===== config.mk =====
export PLATFORM = ihp-sg13g2
export DESIGN_NAME = lc2k_fetch_unit
export DESIGN_NICKNAME = d
export VERILOG_FILES = /design/src/rtl/lc2k_pkg.sv /design/src/rtl/lc2k_instr_fields.sv /design/src/rtl/lc2k_fetch_unit.sv
export SDC_FILE = /design/constraint.sdc
export NUM_CORES = 1
export LEC_CHECK = 0
export ABC_AREA = 1
export BUFFER_PORTS_ARGS = -buffer_cell sg13g2_buf_2
export CAP_MARGIN = 20
export CORE_MARGIN = 25
export CORE_UTILIZATION = 49
export CTS_BUF_LIST = sg13g2_buf_8
export CTS_CLUSTER_SIZE = 5
export DETAILED_ROUTE_END_ITERATION = 8
export PLACE_DENSITY_LB_ADDON = 0.08
export SETUP_SLACK_MARGIN = 0.4
export SYNTH_ARGS = -nofsm -noshare
export SYNTH_HDL_FRONTEND = slang
export SYNTH_SLANG_ARGS = --single-unit

===== constraint.sdc =====
create_clock -name clk -period 1.6 [get_ports clk]
set_input_delay 0.48 -clock clk [delete_from_list [all_inputs] [get_ports clk]]
set_output_delay 0.48 -clock clk [all_outputs]
set_load 0.01 [all_outputs]

===== src/rtl/lc2k_pkg.sv =====
// Shared LC2K definitions: opcodes, instruction field positions, fetch FSM encoding.
package lc2k_pkg;

    localparam logic [2:0] OP_ADD  = 3'b000;
    localparam logic [2:0] OP_NOR  = 3'b001;
    localparam logic [2:0] OP_LW   = 3'b010;
    localparam logic [2:0] OP_SW   = 3'b011;
    localparam logic [2:0] OP_BEQ  = 3'b100;
    localparam logic [2:0] OP_JALR = 3'b101;
    localparam logic [2:0] OP_HALT = 3'b110;
    localparam logic [2:0] OP_NOOP = 3'b111;

    localparam int unsigned INSTR_W    = 32;
    localparam int unsigned REG_W      = 3;
    localparam int unsigned OFFSET_W   = 16;
    localparam int unsigned OPCODE_LSB = 22;
    localparam int unsigned REG_A_LSB  = 19;
    localparam int unsigned REG_B_LSB  = 16;
    localparam int unsigned DEST_LSB   = 0;
    localparam int unsigned OFFSET_LSB = 0;

    typedef enum logic [1:0] {
        ST_FETCH  = 2'd0,
        ST_ISSUE  = 2'd1,
        ST_HALTED = 2'd2
    } fetch_state_e;

    typedef struct packed {
        logic [2:0]  opcode;
        logic [2:0]  reg_a;
        logic [2:0]  reg_b;
        logic [2:0]  dest;
        logic [15:0] offset;
    } instr_fields_t;

endpackage


===== src/rtl/lc2k_instr_fields.sv =====
// Combinational splitter of a 32-bit LC2K instruction word into its fields.
module lc2k_instr_fields
    import lc2k_pkg::*;
(
    input  logic [INSTR_W-1:0] instr_i,
    output instr_fields_t      fields_o
);

    logic unused_bits;

    always_comb begin
        fields_o.opcode = instr_i[OPCODE_LSB +: REG_W];
        fields_o.reg_a  = instr_i[REG_A_LSB  +: REG_W];
        fields_o.reg_b  = instr_i[REG_B_LSB  +: REG_W];
        fields_o.dest   = instr_i[DEST_LSB   +: REG_W];
        fields_o.offset = instr_i[OFFSET_LSB +: OFFSET_W];
    end

    // Bits above the opcode are architecturally unused.
    assign unused_bits = ^instr_i[INSTR_W-1:OPCODE_LSB+REG_W];

endmodule


===== src/rtl/lc2k_fetch_unit.sv =====
// LC2K fetch stage: PC, imem req/ack fetch, field split, valid/ready issue, redirects, halt.
module lc2k_fetch_unit
    import lc2k_pkg::*;
#(
    parameter int unsigned          PC_WIDTH        = 16,
    parameter logic [PC_WIDTH-1:0]  RESET_PC        = '0,
    parameter int unsigned          STALL_CNT_WIDTH = 16
) (
    input  logic                       clk,
    input  logic                       reset,
    output logic                       imem_req,
    output logic [PC_WIDTH-1:0]        imem_addr,
    input  logic                       imem_ack,
    input  logic [31:0]                imem_rdata,
    output logic                       out_valid,
    input  logic                       out_ready,
    output logic [2:0]                 out_opcode,
    output logic [2:0]                 out_reg_a,
    output logic [2:0]                 out_reg_b,
    output logic [2:0]                 out_dest,
    output logic [15:0]                out_offset,
    output logic [PC_WIDTH-1:0]        out_pc,
    output logic [PC_WIDTH-1:0]        out_pc_plus1,
    input  logic                       redirect_valid,
    input  logic [PC_WIDTH-1:0]        redirect_pc,
    output logic                       halted,
    output logic [STALL_CNT_WIDTH-1:0] stall_count
);

    fetch_state_e               state_q, state_d;
    logic [PC_WIDTH-1:0]        pc_q, pc_d, pc_inc;
    logic                       discard_q, discard_d;
    logic                       req_q, req_d;
    logic [PC_WIDTH-1:0]        addr_q, addr_d;
    logic                       valid_q, valid_d;
    instr_fields_t              ir_q, ir_d, fetched;
    logic [PC_WIDTH-1:0]        out_pc_q, out_pc_d;
    logic [PC_WIDTH-1:0]        out_pc1_q, out_pc1_d;
    logic                       halted_q, halted_d;
    logic [STALL_CNT_WIDTH-1:0] stall_q, stall_d;
    logic                       ack_taken, handshake, stalled;

    lc2k_instr_fields u_fields (
        .instr_i  (imem_rdata),
        .fields_o (fetched)
    );

    assign pc_inc    = pc_q + PC_WIDTH'(1);
    assign ack_taken = req_q & imem_ack;
    assign handshake = valid_q & out_ready;
    assign stalled   = (req_q & ~imem_ack) | (valid_q & ~out_ready);

    always_comb begin
        state_d   = state_q;
        pc_d      = pc_q;
        discard_d = discard_q;
        valid_d   = valid_q;
        ir_d      = ir_q;
        out_pc_d  = out_pc_q;
        out_pc1_d = out_pc1_q;
        halted_d  = halted_q;

        case (state_q)
            ST_FETCH: begin
                if (ack_taken) begin
                    if (redirect_valid) begin
                        pc_d      = redirect_pc;
                        discard_d = 1'b0;
                    end else if (discard_q) begin
                        discard_d = 1'b0;
                    end else begin
                        ir_d      = fetched;
                        out_pc_d  = pc_q;
                        out_pc1_d = pc_inc;
                        valid_d   = 1'b1;
                        state_d   = ST_ISSUE;
                    end
                end else if (redirect_valid) begin
                    // Only a request already on the bus has to be absorbed later.
                    pc_d      = redirect_pc;
                    discard_d = discard_q | req_q;
                end
            end
            ST_ISSUE: begin
                if (redirect_valid) begin
                    pc_d    = redirect_pc;
                    valid_d = 1'b0;
                    state_d = ST_FETCH;
                end else if (handshake) begin
                    pc_d    = pc_inc;
                    valid_d = 1'b0;
                    if (ir_q.opcode == OP_HALT) begin
                        halted_d = 1'b1;
                        state_d  = ST_HALTED;
                    end else begin
                        state_d = ST_FETCH;
                    end
                end
            end
            ST_HALTED: begin
                valid_d = 1'b0;
            end
            default: begin
                state_d = ST_FETCH;
            end
        endcase

        req_d = (state_d == ST_FETCH);
        // The bus address is frozen while a request waits for its ack.
        addr_d = (req_q & ~imem_ack) ? addr_q : pc_d;

        stall_d = stall_q;
        if (stalled && (stall_q != '1)) begin
            stall_d = stall_q + STALL_CNT_WIDTH'(1);
        end
    end

    always_ff @(posedge clk) begin
        if (reset) begin
            state_q   <= ST_FETCH;
            pc_q      <= RESET_PC;
            discard_q <= 1'b0;
            req_q     <= 1'b0;
            addr_q    <= RESET_PC;
            valid_q   <= 1'b0;
            ir_q      <= '0;
            out_pc_q  <= '0;
            out_pc1_q <= '0;
            halted_q  <= 1'b0;
            stall_q   <= '0;
        end else begin
            state_q   <= state_d;
            pc_q      <= pc_d;
            discard_q <= discard_d;
            req_q     <= req_d;
            addr_q    <= addr_d;
            valid_q   <= valid_d;
            ir_q      <= ir_d;
            out_pc_q  <= out_pc_d;
            out_pc1_q <= out_pc1_d;
            halted_q  <= halted_d;
            stall_q   <= stall_d;
        end
    end

    assign imem_req     = req_q;
    assign imem_addr    = addr_q;
    assign out_valid    = valid_q;
    assign out_opcode   = ir_q.opcode;
    assign out_reg_a    = ir_q.reg_a;
    assign out_reg_b    = ir_q.reg_b;
    assign out_dest     = ir_q.dest;
    assign out_offset   = ir_q.offset;
    assign out_pc       = out_pc_q;
    assign out_pc_plus1 = out_pc1_q;
    assign halted       = halted_q;
    assign stall_count  = stall_q;

endmodule

===== ihp-sg13g2_excerpts/config.mk =====
# From ihp-sg13g2/config.mk (excerpt)
# A value set with ?= is a default, which the design's own settings replace.
export DONT_USE_CELLS += \
sg13g2_lgcp_1 \
sg13g2_sighold \
sg13g2_slgcp_1 \
sg13g2_dfrbp_2
export IO_PLACER_V ?= Metal2
export IO_PLACER_H ?= Metal3
export CORE_MARGIN ?= 17.5
export PLACE_DENSITY ?= 0.65
export MIN_ROUTING_LAYER    ?= Metal2
export MAX_ROUTING_LAYER    ?= Metal5

===== ihp-sg13g2_excerpts/tech.lef =====
# From ihp-sg13g2/lef/sg13g2_tech.lef (excerpt)
LAYER Metal1
  TYPE ROUTING ;
  DIRECTION HORIZONTAL ;
  PITCH 0.42 ;
  WIDTH 0.16 ;
END Metal1
LAYER Metal2
  TYPE ROUTING ;
  DIRECTION VERTICAL ;
  PITCH 0.48 ;
  WIDTH 0.20 ;
END Metal2
LAYER Metal3
  TYPE ROUTING ;
  DIRECTION HORIZONTAL ;
  PITCH 0.42 ;
  WIDTH 0.20 ;
END Metal3
LAYER Metal4
  TYPE ROUTING ;
  DIRECTION VERTICAL ;
  PITCH 0.48 ;
  WIDTH 0.20 ;
END Metal4
LAYER Metal5
  TYPE ROUTING ;
  DIRECTION HORIZONTAL ;
  PITCH 0.42 ;
  WIDTH 0.20 ;
END Metal5
# From ihp-sg13g2/lef/sg13g2_stdcell.lef (excerpt)
SITE CoreSite
  CLASS CORE ;
  SIZE 0.48 BY 3.78 ;
END CoreSite

===== ihp-sg13g2_excerpts/setRC.tcl =====
# From ihp-sg13g2/setRC.tcl (excerpt)
# kohm/um and pF/um, for estimates until the routed wires are extracted.
set_layer_rc -layer Metal2 -resistance 2.53519E-03 -capacitance 1.69121E-04
set_layer_rc -layer Metal3 -resistance 1.54329E-03 -capacitance 1.82832E-04
set_layer_rc -layer Metal4 -resistance 6.31424E-04 -capacitance 1.66454E-04
set_layer_rc -layer Metal5 -resistance 6.84051E-04 -capacitance 8.57431E-05
set_wire_rc -signal -resistance 2.07259E-03 -capacitance 1.73072E-04
set_wire_rc -clock -resistance 2.48603E-03 -capacitance 1.44812E-04

===== ihp-sg13g2_excerpts/cells.lib =====
/* Excerpt of the cell library that the flow read, with its values unchanged. Cells: for some kinds
   of gate, the type with the most instances after synthesis (run 1). Some cells of the worst setup
   path after synthesis (run 1) are included. Some of that path's arcs have their delay table, with
   only the index points near the path's slews and loads. Other cells, attributes and tables are
   omitted. */
/* ihp-sg13g2/lib/sg13g2_stdcell_typ_1p20V_25C.lib */
library (sg13g2_stdcell_typ_1p20V_25C) {
  delay_model : table_lookup;
  capacitive_load_unit (1,pf);
  leakage_power_unit : "1pW";
  time_unit : "1ns";
  voltage_unit : "1V";
  nom_temperature : 25;
  nom_voltage : 1.2;
  operating_conditions (sg13g2_stdcell_typ_1p20V_25C) {
    process : 1;
    temperature : 25;
    voltage : 1.2;
  }
  lu_table_template (TIMING_DELAY_7x7ds1) {
    variable_1 : input_net_transition;
    variable_2 : total_output_net_capacitance;
  }
  cell (sg13g2_a21oi_1) {
    area : 9.072;
    cell_leakage_power : 114.477;
    pin (Y) {
      direction : "output";
      function : "!((A1*A2)+B1)";
      max_capacitance : 0.3;
      timing () {
        related_pin : "A1";
        timing_sense : negative_unate;
        timing_type : combinational;
        cell_rise (TIMING_DELAY_7x7ds1) {
          index_1 ("0.0186, 0.0966");
          index_2 ("0.001, 0.0234, 0.039");
          values ( \
            "0.0469102, 0.178703, 0.268736", \
            "0.0726478, 0.211162, 0.301619" \
          );
        }
      }
    }
    pin (A1) {
      direction : "input";
      capacitance : 0.00301392;
    }
    pin (A2) {
      direction : "input";
      capacitance : 0.00304949;
    }
    pin (B1) {
      direction : "input";
      capacitance : 0.00287829;
    }
  }
  cell (sg13g2_buf_4) {
    area : 14.5152;
    pin (X) {
      direction : "output";
      function : "A";
      max_capacitance : 1.2;
      timing () {
        related_pin : "A";
        timing_sense : positive_unate;
        timing_type : combinational;
        cell_fall (TIMING_DELAY_7x7ds1) {
          index_1 ("0.0186, 0.0966");
          index_2 ("0.001, 0.0936");
          values ( \
            "0.0624446, 0.126646", \
            "0.0998451, 0.165055" \
          );
        }
      }
    }
    pin (A) {
      direction : "input";
      capacitance : 0.00370215;
    }
  }
  cell (sg13g2_dfrbpq_1) {
    area : 48.9888;
    cell_leakage_power : 510.516;
    pin (Q) {
      direction : "output";
      function : "IQ";
      max_capacitance : 0.3;
      timing () {
        related_pin : "CLK";
        timing_sense : non_unate;
        timing_type : rising_edge;
        cell_rise (TIMING_DELAY_7x7ds1) {
          index_1 ("0.0186, 0.0966");
          index_2 ("0.001, 0.0234, 0.039");
          values ( \
            "0.156312, 0.221556, 0.264872", \
            "0.193883, 0.259702, 0.303134" \
          );
        }
      }
    }
    pin (CLK) {
      direction : "input";
      capacitance : 0.00276968;
    }
    pin (D) {
      direction : "input";
      capacitance : 0.00141962;
    }
    pin (RESET_B) {
      direction : "input";
      capacitance : 0.00508666;
    }
    ff (IQ,IQN) {
      clear : "RESET_B'";
      clocked_on : "CLK";
      next_state : "D";
    }
  }
  cell (sg13g2_inv_1) {
    area : 5.4432;
    cell_leakage_power : 63.0032;
    pin (Y) {
      direction : "output";
      function : "!(A)";
      max_capacitance : 0.3;
    }
    pin (A) {
      direction : "input";
      capacitance : 0.00286745;
    }
  }
  cell (sg13g2_nand2_1) {
    area : 7.2576;
    pin (Y) {
      direction : "output";
      function : "!(A*B)";
      max_capacitance : 0.3;
      timing () {
        related_pin : "A";
        timing_sense : negative_unate;
        timing_type : combinational;
        cell_fall (TIMING_DELAY_7x7ds1) {
          index_1 ("0.0186, 0.0966");
          index_2 ("0.001, 0.0234");
          values ( \
            "0.0301493, 0.124142", \
            "0.0529312, 0.165599" \
          );
        }
      }
    }
    pin (A) {
      direction : "input";
      capacitance : 0.00288593;
    }
    pin (B) {
      direction : "input";
      capacitance : 0.00297812;
    }
  }
  cell (sg13g2_nand2_2) {
    area : 10.8864;
    pin (Y) {
      direction : "output";
      function : "!(A*B)";
      max_capacitance : 0.6;
      timing () {
        related_pin : "A";
        timing_sense : negative_unate;
        timing_type : combinational;
        cell_rise (TIMING_DELAY_7x7ds1) {
          index_1 ("0.0186, 0.0966");
          index_2 ("0.001, 0.0468, 0.078");
          values ( \
            "0.0204448, 0.0866931, 0.130066", \
            "0.0389719, 0.129352, 0.17423" \
          );
        }
        cell_fall (TIMING_DELAY_7x7ds1) {
          index_1 ("0.0186, 0.0966, 0.174");
          index_2 ("0.001, 0.0468, 0.078");
          values ( \
            "0.027759, 0.128487, 0.194985", \
            "0.0486642, 0.169885, 0.237191", \
            "0.0604594, 0.205843, 0.277278" \
          );
        }
      }
    }
    pin (A) {
      direction : "input";
      capacitance : 0.00559162;
    }
    pin (B) {
      direction : "input";
      capacitance : 0.00571313;
    }
  }
  cell (sg13g2_nor2b_2) {
    area : 12.7008;
    pin (Y) {
      direction : "output";
      function : "!(A+!B_N)";
      max_capacitance : 0.6;
      timing () {
        related_pin : "A";
        timing_sense : negative_unate;
        timing_type : combinational;
        cell_rise (TIMING_DELAY_7x7ds1) {
          index_1 ("0.0186, 0.0966, 0.174");
          index_2 ("0.001, 0.0468");
          values ( \
            "0.0307219, 0.166918", \
            "0.0513053, 0.202243", \
            "0.0617032, 0.235822" \
          );
        }
      }
    }
    pin (A) {
      direction : "input";
      capacitance : 0.00567165;
    }
    pin (B_N) {
      direction : "input";
      capacitance : 0.00268047;
    }
  }
  cell (sg13g2_o21ai_1) {
    area : 9.072;
    cell_leakage_power : 126.64;
    pin (Y) {
      direction : "output";
      function : "!((A1+A2)*B1)";
      max_capacitance : 0.3;
    }
    pin (A1) {
      direction : "input";
      capacitance : 0.00337155;
    }
    pin (A2) {
      direction : "input";
      capacitance : 0.0033406;
    }
    pin (B1) {
      direction : "input";
      capacitance : 0.00320963;
    }
  }
}

## Word-level counts from Yosys, hierarchy flattened

Cells that the tools add are included.
Widths: inputs -> output; s select.

| word-level totals | value |
|---|---|
| register bits after elaboration | 114 |
| word-level logic and storage cells | 63 |

| cells by class | value |
|---|---|
| $add $sub $neg | 2 |
| equal/unequal tests | 8 |
| multiplexer cells | 19 |
| bitwise logic cells | 10 |
| reductions and logical operators | 9 |

Operator list:

| cell | count |
|---|---|
| $mux 16 | 3 |
| $add 16x1->16 const B | 2 |
| $pmux 16 s2 | 1 |
| $ne 16x16->1 const B | 1 |
| $mux 2 | 6 |
| $reduce_and 4->1 | 2 |
| $mux 1 | 7 |
| $ne 2x2->1 const B | 3 |
| $pmux 2 s3 | 1 |
| $reduce_and 5->1 | 1 |
| $and 1x1->1 | 4 |
| $logic_not 2->1 | 2 |
| $not 1->1 | 4 |
| $eq 3x3->1 const B | 1 |
| $ne 3x3->1 const B | 1 |
| $pmux 1 s3 | 1 |
| $reduce_bool 3->1 | 1 |
| $eq 2x1->1 const B | 1 |
| $eq 2x2->1 const B | 1 |
| $or 1x1->1 | 2 |
| $reduce_and 2->1 | 1 |
| $reduce_bool 2->1 | 1 |
| $logic_and 1x1->1 | 1 |

## Logic depth before layout (Yosys ltp)

Gate-level depths: netlist (run 1).

| logic depth | value |
|---|---|
| depth in word-level cells | 6 |
| mapped depth | 18 |
| mapped depth without buffers | 16 |

## Hierarchy

A second synthesis (run 1) with hierarchy kept.

| second synthesis, totals | value |
|---|---|
| cells, all modules | 591 |
| area total of the unflattened synthesis | 9708.7 um^2 |

By module, submodules not included:

| module | times used | cells each | area an instance (um^2) |
|---|---|---|---|
| lc2k_fetch_unit | 1 | 563 | 9505.5 |
| lc2k_instr_fields | 1 | 28 | 203.2 |

## Least setup slack after synthesis (run 1)

OpenSTA, ideal clock, no wires.

| timing path | value |
|---|---|
| path type | register -> register |
| start point | reg stall_q[0] (netlist: stall_count[0]) |
| end point | reg stall_q[10] (netlist: stall_count[10]) |
| library setup time | 0.126 ns |
| arrival time | 1.633 ns |
| data required time | 1.474 ns |
| path slack | -0.159 ns |
| stages on the path, launching flop included | 19 |
| cell sequence | dfrbpq_1 nand3_1 nor2b_2 nand2_1 nor2b_2 nand2_2 nor2b_2 nand2_1 nor2b_2 nand2_2 nor2b_2 nand2_1 nor2b_2 nand3_1 buf_4 nand2_2 buf_4 nand2_1 a21oi_1 |

| between the ends | value |
|---|---|
| word-level cells in the longest chain between the ends | 2 |

RTL lines:

| element | line | RTL |
|---|---|---|
| start, declared | lc2k_fetch_unit.sv:40 | `logic [STALL_CNT_WIDTH-1:0] stall_q, stall_d;` |
| start signal, assigned | lc2k_fetch_unit.sv:142 | `stall_q <= stall_d;` |
| branches (longest 2 deep; another with $add 16x1->16) | n/a |  |

Parallel ways; which one is timed is not known.
A chain may end at the register's enable or synchronous reset.

## Worst setup path after layout (run 1)

| timing path | value |
|---|---|
| start point | reg stall_q[0] (netlist: stall_count[0]) |
| end point | reg stall_q[8] (netlist: stall_count[8]) |

Same word-level chain as after synthesis.

## Use of the excerpt's cells after synthesis (run 1)

Cells by type:

| library cell | count | area (um^2) |
|---|---|---|
| dfrbpq_1 | 111 | 5437.8 |
| a21oi_1 | 93 | 843.7 |
| o21ai_1 | 78 | 707.6 |
| inv_1 | 58 | 315.7 |
| nand2_1 | 34 | 246.8 |
| buf_4 | 9 | 130.6 |
| nor2b_2 | 9 | 114.3 |
| nand2_2 | 7 | 76.2 |
| other types (21) | 151 | 1491.3 |
| all cells | 550 | 9364.0 |

## Slew, load and delay along the worst setup path after synthesis (run 1)

OpenSTA, ideal clock, no wires.

| start of the path | value |
|---|---|
| path type | register -> register |
| launch clock arrival | 0.0000 ns |

Arcs:

| library cell | arc | edges | input transition (ns) | fanout | load capacitance (pF) | cell delay (ns) | output arrival (ns) |
|---|---|---|---|---|---|---|---|
| dfrbpq_1 | CLK -> Q | rise -> rise | 0.0000 | 6 | 0.0277 | 0.2244 | 0.2244 |
| nand3_1 | A -> Y | rise -> fall | 0.1204 | 2 | 0.0106 | 0.1401 | 0.3645 |
| nor2b_2 | A -> Y | fall -> rise | 0.1230 | 2 | 0.0081 | 0.0796 | 0.4442 |
| nand2_1 | A -> Y | rise -> fall | 0.0689 | 2 | 0.0106 | 0.0902 | 0.5343 |
| nor2b_2 | A -> Y | fall -> rise | 0.0782 | 2 | 0.0109 | 0.0783 | 0.6127 |
| nand2_2 | A -> Y | rise -> fall | 0.0722 | 2 | 0.0106 | 0.0662 | 0.6788 |
| nor2b_2 | A -> Y | fall -> rise | 0.0524 | 2 | 0.0081 | 0.0619 | 0.7407 |
| nand2_1 | A -> Y | rise -> fall | 0.0572 | 2 | 0.0106 | 0.0856 | 0.8263 |
| nor2b_2 | A -> Y | fall -> rise | 0.0777 | 2 | 0.0109 | 0.0782 | 0.9045 |
| nand2_2 | A -> Y | rise -> fall | 0.0722 | 2 | 0.0106 | 0.0661 | 0.9706 |
| nor2b_2 | A -> Y | fall -> rise | 0.0524 | 2 | 0.0081 | 0.0619 | 1.0325 |
| nand2_1 | A -> Y | rise -> fall | 0.0572 | 2 | 0.0106 | 0.0856 | 1.1181 |
| nor2b_2 | A -> Y | fall -> rise | 0.0777 | 4 | 0.0123 | 0.0826 | 1.2007 |
| nand3_1 | A -> Y | rise -> fall | 0.0774 | 1 | 0.0036 | 0.0796 | 1.2803 |
| buf_4 | A -> X | fall -> fall | 0.0639 | 7 | 0.0233 | 0.0998 | 1.3801 |
| nand2_2 | A -> Y | fall -> rise | 0.0339 | 4 | 0.0126 | 0.0421 | 1.4222 |
| buf_4 | A -> X | rise -> rise | 0.0425 | 10 | 0.0293 | 0.1069 | 1.5291 |
| nand2_1 | A -> Y | rise -> fall | 0.0468 | 1 | 0.0030 | 0.0476 | 1.5766 |
| a21oi_1 | A1 -> Y | fall -> rise | 0.0402 | 1 | 0.0014 | 0.0565 | 1.6331 |

| end of the path | value |
|---|---|
| arrival time | 1.6331 ns |
| data required time | 1.4736 ns |
| path slack | -0.1595 ns |

==> results.json, run 1 <==
{
  "whs_path_depth": 2,
  "worstSetupStartpointType": "flip-flop",
  "r2r_end": "stall_count[8]",
  "maxCapViolCount": 0,
  "timing.rr.start": "stall_count[0]",
  "yosysMostFrequentCell": "dfrbpq_1",
  "netlist_area_um2": 9360,
  "period_minus_slack_ns": 1.72,
  "nWellTaps": 0,
  "diodes": 0,
  "synth-warning-count": 1,
  "synth_commonest_cells": "dfrbpq_1 (111), a21oi_1 (93), o21ai_1 (78)",
  "fin_util": 0.758,
  "grt_overflow": 0,
  "gp_congestion": 0.591,
  "first_iter_violations": 257,
  "hold_end": "halted",
  "fp.dieH_um": 188,
  "post_synth_num_cell_types": 29,
  "grt_pass1_vias": 4924,
  "routed_wl_um": 23700,
  "required_ns": 1.71,
  "grt_pass1_wl_um": 33600,
  "holdCritPathClass": "flip-flop to flip-flop",
  "worst_slack_ns": -0.119,
  "finalClockSkew_ns": 0.00491,
  "arrival_ns": 1.83,
  "violations": "max-fanout violations, negative setup slack",
  "cellPowerDensity_nw_per_um2": 427,
  "syn_inst": 550,
  "vias": 5045,
  "synth_top_area_cell": "dfrbpq_1",
  "grt_util_all_layers": 0.0824,
  "ios": 148,
  "drv_fanout": 1,
  "viasPerCell": 5.16,
  "dp.final_hpwl_um": 17200,
  "die_w_um": 188,
  "final_area_um2": 14200,
  "synth_area_per_cell_um2": 17.0,
  "finalHoldViolCount": 0,
  "clockBufferDepth": 2,
  "dieArea_um2": 35400,
  "cts_hold_buf": 0,
  "hp-start": "halted",
  "ys_seq_elements": 111,
  "ys_seq_area_frac": 0.581,
  "power_leakage_nw": 397,
  "slew_headroom": 0.871,
  "ant_nets": 0,
  "row_count": 36,
  "clockRootBuffer": "buf_8",
  "grt_antenna_before_repair": 0,
  "fmax_mhz": 582,
  "cts_tree": "built",
  "numCtsBuffers": 17,
  "ir_drop_mv": 8.64,
  "syn2layout_area_growth_pct": 51.7,
  "drive_gt1_frac": 0.324,
  "status": "finished with violations",
  "grt_start_max_net_pins": 17,
  "yosys-top-cells-area": "dfrbpq_1 (58%), a21oi_1 (9.0%), o21ai_1 (7.6%)",
  "drc": 0,
  "worst_pin_slew_ns": 0.323,
  "cp_max_fo": 2,
  "clkSinkCount": 111,
  "htreeDepth": 4,
  "r2r_cells": 18,
  "crit_path_end_kind": "flip-flop",
  "crit_type": "flip-flop to flip-flop",
  "tns_ns": -1.00,
  "setup_viol": 14,
  "synth_top_area_share": 0.581,
  "dpl-instance-area_um2": 11900,
  "r2r_setup_slack_ns": -0.12,
  "start_util": 0.500,
  "synth_flop_cell": "dfrbpq_1",
  "rsz0062_at_grt": "yes",
  "fin_nets": 1018,
  "clk_pin_slew_ns": 0.03,
  "slew_violations": 0,
  "drtPass1Iterations": 4,
  "core_um2": 18700,
  "clock_latency_ns": 0.24,
  "fin_crit_sh": 1.07,
  "drt-wirelength-per-cell_um": 24.2,
  "port_buffers": 140,
  "pre_cts_ws_ns": -0.0398
}
[power by group]
group	switching, mW	total (mW)	internal [mW]
clock network	0.697	1.50	0.803
logic	0.315	0.602	0.287
registers	0.0504	3.97	3.92
total	1.06	6.07	5.01
[what timing repair did]
action | CTS | global route
setup buffers | 67 | 37
endpoints found under the setup margin | 84 | 95
pin swaps | 16 | 57
endpoints found under the hold margin | 0 | 0
resized for setup | 41 | 109
cloned | 0 | 0
[routing by layer]
metal,GRT usage,wire length [um],part of all wire,up-vias
Metal1,-,-,-,2669
Metal2,0.210,13400,0.56,2259
Metal3,0.128,9620,0.41,117
Metal4,0.000867,696,0.029,0
Metal5,0,0,0,-
[logic make-up after synthesis]
group | Yosys count | synth area share
flops | 111 | 0.581
xor+xnor | 23 | 0.0357
other cells | 1 | 0.000775
simple gates | 130 | 0.120
compound gates | 186 | 0.188
buf+inv | 99 | 0.0748
[placed cells by master, fill, tap and decap left out, types with 2 or more instances in the layout]
master | Yosys | layout
buf_4 | 9 | 2
nand4_1 | 2 | 2
o21ai_1 | 78 | 78
a22oi_1 | 3 | 3
buf_8 | 0 | 37
buf_2 | 0 | 171
nor2_1 | 41 | 28
nor2b_2 | 9 | 9
nand2_1 | 34 | 15
a221oi_1 | 12 | 12
tiehi | 1 | 111
nand3_1 | 21 | 21
a21oi_1 | 93 | 78
xor2_1 | 7 | 7
nor3_2 | 3 | 5
xnor2_1 | 16 | 16
dfrbpq_1 | 111 | 103
inv_1 | 58 | 63
a21oi_2 | 0 | 15
dfrbpq_2 | 0 | 8
inv_2 | 1 | 8
buf_16 | 0 | 17
nor2_2 | 1 | 14
nand2b_1 | 3 | 2
nand2_2 | 7 | 26
buf_1 | 28 | 116
[critical path, cell delays in order (launching register included)]
cell,delay [ns]
dfrbpq_2,0.19
nand3_1,0.12
nor2b_2,0.09
nand2_2,0.07
nor2b_2,0.07
nand2_2,0.07
nor2b_2,0.09
buf_1,0.10
buf_2,0.08
buf_2,0.07
buf_2,0.07
buf_1,0.06
buf_1,0.06
buf_1,0.06
buf_1,0.06
buf_1,0.08
xor2_1,0.10
nand3_1,0.09
a21oi_1,0.07
[sequential cells by signal, indices dropped and copies added, names as in the netlist, 2 cells and up]
register and count:
pc_q 16, imem_addr 16, out_opcode 3, out_pc 16
out_offset 14, out_reg_a 3, state_q 2, out_reg_b 3
out_dest 2, stall_count 16, out_pc_plus1 16
[layout make-up]
class	instances	area [um2]
timing repair buffer	326	3670
inverter	59	354
sequential	111	5450
clock inverter	14	76.2
multi-input combinational	339	3450
clock buffer	17	401
tie	111	806
fill	805	4540
[how the worst max path moves through the flow]
stage / start / to / cells past startpoint
6_report: stall_count[0] / stall_count[8] / 18
3_3_place_gp: stall_count[2] / stall_count[11] / 17
3_5_place_dp: stall_count[0] / stall_count[12] / 17
5_1_grt: stall_count[2] / stall_count[8] / 18
4_1_cts: stall_count[2] / stall_count[6] / 17
2_1_floorplan: stall_count[0] / stall_count[12] / 18
[stage by stage]
| stage | instances | total power, mW | hold slack (ns) |
|---|---|---|---|
| 5_1_grt | 977 | 6.25 | 0.322 |
| 3_3_place_gp | 842 | 4.45 | 0.273 |
| 2_1_floorplan | 660 | 4.27 | 0.264 |
| 4_1_cts | 940 | 5.98 | 0.287 |
| 6_report | 977 | 6.07 | 0.303 |
| 3_5_place_dp | 842 | 4.47 | 0.278 |
Note: power is estimated with default switching activity, not from simulation.
==> run 2: changes to the inputs <==
HOLD_SLACK_MARGIN = 0.1   (was default)
SKIP_LAST_GASP = 1   (was default)
==> results.json, run 2 (synthesis results as in run 1) <==
{
  "status": "finished with violations",
  "violations": "max-fanout violations, negative setup slack",
  "grt_util_all_layers": 0.0823,
  "finalClockSkew_ns": 0.00432,
  "cp_max_fo": 2,
  "crit_type": "flip-flop to flip-flop",
  "pre_cts_ws_ns": -0.0398,
  "cellPowerDensity_nw_per_um2": 433,
  "clock_latency_ns": 0.23,
  "dp_cells": 842,
  "period_minus_slack_ns": 1.71,
  "multiInputGateArea_um2": 3400,
  "crit_path_end_kind": "flip-flop",
  "start_util": 0.500,
  "drc": 0,
  "ir_drop_mv": 9.20,
  "slew_headroom": 0.891,
  "maxCapViolCount": 0,
  "slew_violations": 0,
  "cts_tree": "built",
  "fin_crit_sh": 1.07,
  "metal2_length_um": 12800,
  "dp.final_hpwl_um": 17200,
  "holdCritPathClass": "flip-flop to flip-flop",
  "clkSinkCount": 111,
  "wl_metal4_um": 838,
  "tns_ns": -0.766,
  "grt_start_max_net_pins": 17,
  "setup_viol": 13,
  "viasPerCell": 5.16,
  "regArea_um2": 5450,
  "drive_gt1_frac": 0.306,
  "drt-wirelength-per-cell_um": 23.8,
  "core_um2": 18700,
  "grt_pass1_vias": 4915,
  "dieArea_um2": 35400,
  "worst_slack_ns": -0.113,
  "vias": 5024,
  "worst_pin_slew_ns": 0.273,
  "grt_antenna_before_repair": 0,
  "arrival_ns": 1.82,
  "routed_wl_um": 23200,
  "fp.dieH_um": 188,
  "whs_ns": 0.305,
  "port_buffers": 140,
  "numCtsBuffers": 17,
  "grt_pass1_wl_um": 33600,
  "die_w_um": 188,
  "drv_fanout": 1,
  "diodes": 0,
  "fillers": 832,
  "nWellTaps": 0,
  "ant_nets": 0,
  "rsz0062_at_grt": "yes",
  "fmax_mhz": 584,
  "final_cell_mix": "buf_2 (166), buf_1 (121), tiehi (111)",
  "fin_nets": 1015,
  "ios": 148,
  "worstSetupStartpointType": "flip-flop",
  "layout_commonest_cell": "buf_2",
  "power_leakage_nw": 403,
  "cts_hold_buf": 0,
  "route.metal3.wl_um": 9530,
  "clockBufferDepth": 2,
  "finalHoldViolCount": 0,
  "gp_congestion": 0.591,
  "clockRootBuffer": "buf_8",
  "syn2layout_area_growth_pct": 48.9,
  "final_cell_count_no_fill": 974,
  "grt_overflow": 0,
  "required_ns": 1.71,
  "htreeDepth": 4,
  "drtPass1Iterations": 4,
  "first_iter_violations": 277,
  "row_count": 36,
  "clk_pin_slew_ns": 0.03
}
run 2: what timing repair did:
action	CTS	global route
setup buffers	67	34
gates resized for setup	33	88
pin swaps	16	40
endpoints found under the setup margin	84	96
run 2: final timing paths:
check                               startpoint        endpoint  slack (ns)  depth (start not counted)
worst min register to register       out_pc[0]       out_pc[0]        0.31                          2
worst max register to register  stall_count[2]  stall_count[8]       -0.11                         18
worst min-delay path                 out_pc[0]       out_pc[0]        0.31                          2
worst max-delay path            stall_count[2]  stall_count[8]       -0.11                         18
run 2: per-layer routing:
layer	vias to the layer above	global-route usage	part of all wire
Metal1	2667	-	-
Metal2	2227	0.210	0.55
Metal3	128	0.128	0.41
Metal4	2	0.000867	0.036
Metal5	-	0	0.00060
run 2: cell type report:
type                            instances  area share
Clock buffer                           17      0.0288
Clock inverter                         14     0.00546
Inverter                               59      0.0254
Multi-Input combinational cell        339       0.244
Sequential cell                       111       0.391
Tie cell                              111      0.0578
Timing Repair Buffer                  323       0.248
run 2: through the flow:
stage	power (mW)	instance area [um2]	util
4_1_cts	5.98	13000	0.693
5_1_grt	6.23	13900	0.744
3_3_place_gp	4.45	11900	0.634
2_1_floorplan	4.27	10400	-
6_report	6.04	13900	0.744
3_5_place_dp	4.47	11900	0.634
run 2: where the power goes:
part	internal (mW)	switching (mW)
clock network	0.803	0.690
registers	3.92	0.0504
logic	0.269	0.306
total	4.99	1.05
run 2: worst max-delay path, stage by stage, from the launching register on:
cell and delay [ns]:
dfrbpq_2 0.18, nand3_1 0.12, nor2b_2 0.09, nand2_2 0.07, nor2b_2 0.07, nand2_2 0.07, nor2b_2 0.08, buf_1 0.09
buf_1 0.08, buf_1 0.08, buf_1 0.07, buf_1 0.07, buf_1 0.07, buf_1 0.06, buf_1 0.06, buf_1 0.07
xor2_1 0.10, nand3_1 0.08, a21oi_1 0.08
==> run 3: changes to the inputs <==
PLACE_DENSITY = 0.86   (was default)
PLACE_DENSITY_LB_ADDON = default   (was 0.08)
==> results.json, run 3 (synthesis results as in run 1) <==
{
  "clockBufferDepth": 2,
  "total_power_mw": 6.06,
  "required_ns": 1.70,
  "grt_overflow": 0,
  "row_count": 36,
  "vias": 5110,
  "clockRootBuffer": "buf_8",
  "pwr-share-comb": 0.096,
  "final_area_um2": 13700,
  "dp.final_hpwl_um": 17300,
  "drv_fanout": 1,
  "fp.dieH_um": 188,
  "worst_pin_slew_ns": 0.360,
  "ant_nets": 0,
  "grt_pass1_wl_um": 33600,
  "layout_commonest_cell": "buf_2",
  "grt_util_all_layers": 0.0824,
  "holdCritPathClass": "flip-flop to flip-flop",
  "route.metal3.wl_um": 9420,
  "core_um2": 18700,
  "dp_cells": 845,
  "cellPowerDensity_nw_per_um2": 444,
  "dieArea_um2": 35400,
  "metal2_length_um": 13700,
  "pre_cts_ws_ns": -0.0711,
  "ios": 148,
  "status": "finished with violations",
  "fin_util": 0.728,
  "clk_pin_slew_ns": 0.03,
  "maxCapViolCount": 0,
  "period_minus_slack_ns": 1.63,
  "slew_headroom": 0.856,
  "grt_pass1_vias": 4848,
  "die_w_um": 188,
  "worst_slack_ns": -0.0259,
  "wl_metal4_um": 1230,
  "clock_latency_ns": 0.23,
  "routed_wl_um": 24400,
  "syn2layout_area_growth_pct": 45.8,
  "drtPass1Iterations": 4,
  "setup_viol": 9,
  "drive_gt1_frac": 0.310,
  "drc": 0,
  "arrival_ns": 1.73,
  "switching_share": 0.177,
  "ir_drop_mv": 6.90,
  "cp_max_fo": 2,
  "internal_power_mw": 4.98,
  "fin_crit_sh": 1.02,
  "tns_ns": -0.103,
  "fmax_mhz": 615,
  "pwr-share-clk": 0.249,
  "finalHoldViolCount": 0,
  "finalClockSkew_ns": 0.00437,
  "nWellTaps": 0,
  "cts_tree": "built",
  "power_leakage_nw": 431,
  "slew_violations": 0,
  "htreeDepth": 4,
  "worstSetupStartpointType": "flip-flop",
  "grt_antenna_before_repair": 0,
  "final_cell_mix": "buf_2 (158), tiehi (111), buf_1 (104)",
  "whs_ns": 0.305,
  "seq_power_share": 0.656,
  "start_util": 0.500,
  "drt-wirelength-per-cell_um": 25.8,
  "diodes": 0,
  "p_sw_mw": 1.08,
  "crit_path_end_kind": "flip-flop",
  "port_buffers": 140,
  "grt_start_max_net_pins": 17,
  "numCtsBuffers": 17,
  "clkSinkCount": 111,
  "crit_type": "flip-flop to flip-flop",
  "first_iter_violations": 342,
  "cts_hold_buf": 0,
  "violations": "max-fanout violations, negative setup slack",
  "gp_congestion": 0.547,
  "dpl-instance-area_um2": 11800,
  "final_cell_count_no_fill": 943,
  "viasPerCell": 5.42,
  "rsz0062_at_grt": "yes",
  "fin_nets": 985
}
run 3: metal layers:
metal	up-vias	part of all wire	global-route usage
Metal1	2602	-	-
Metal2	2315	0.56	0.214
Metal3	191	0.39	0.121
Metal4	2	0.051	0.00607
Metal5	-	0.00037	0
run 3: path summary, 6_finish.rpt:
kind	start	cells after the start	slack, ns	end
setup / recovery	stall_count[2]	18	-0.03	stall_count[13]
hold / removal	halted	2	0.31	halted
setup reg to reg	stall_count[2]	18	-0.03	stall_count[13]
hold reg to reg	halted	2	0.31	halted
run 3: power groups by stage:
stage | Clock [mW] | Combinational (mW) | Sequential (mW)
after floorplan | 0 | 0.245 | 4.02
after global routing | 1.63 | 0.636 | 3.98
after global placement | 0 | 0.442 | 4.00
after detailed placement | 0 | 0.450 | 4.01
after CTS | 1.51 | 0.473 | 3.97
final | 1.51 | 0.581 | 3.97
run 3: worst max-delay path, cell delays in order, from the launching register on:
cell	delay (ns)
dfrbpq_2	0.18
nand3_1	0.12
nor2b_2	0.08
nand2_2	0.06
nor2b_2	0.07
nand2_2	0.06
nor2b_2	0.06
nand2_2	0.06
nor2b_2	0.08
nand2_2	0.06
nor2b_2	0.06
nand2_2	0.06
buf_1	0.07
buf_1	0.06
buf_1	0.06
buf_1	0.07
xnor2_1	0.07
nand3_1	0.12
a21oi_2	0.08
run 3: layout make-up:
| cell class | count | area, um2 |
|---|---|---|
| fillers | 788 | 5090 |
| clock inverters | 13 | 70.8 |
| clock buffers | 17 | 401 |
| inverters | 59 | 347 |
| multi-input cells | 339 | 3450 |
| tie cells | 111 | 806 |
| repair buffers | 293 | 3130 |
| flip-flops and latches | 111 | 5450 |
run 3: what timing repair did:
action | CTS | global route
setup endpoints to repair | 95 | 105
gates cloned | 0 | 0
resized for setup | 36 | 96
hold endpoints to repair | 0 | 0
pin swaps | 27 | 37
setup buffers | 38 | 30
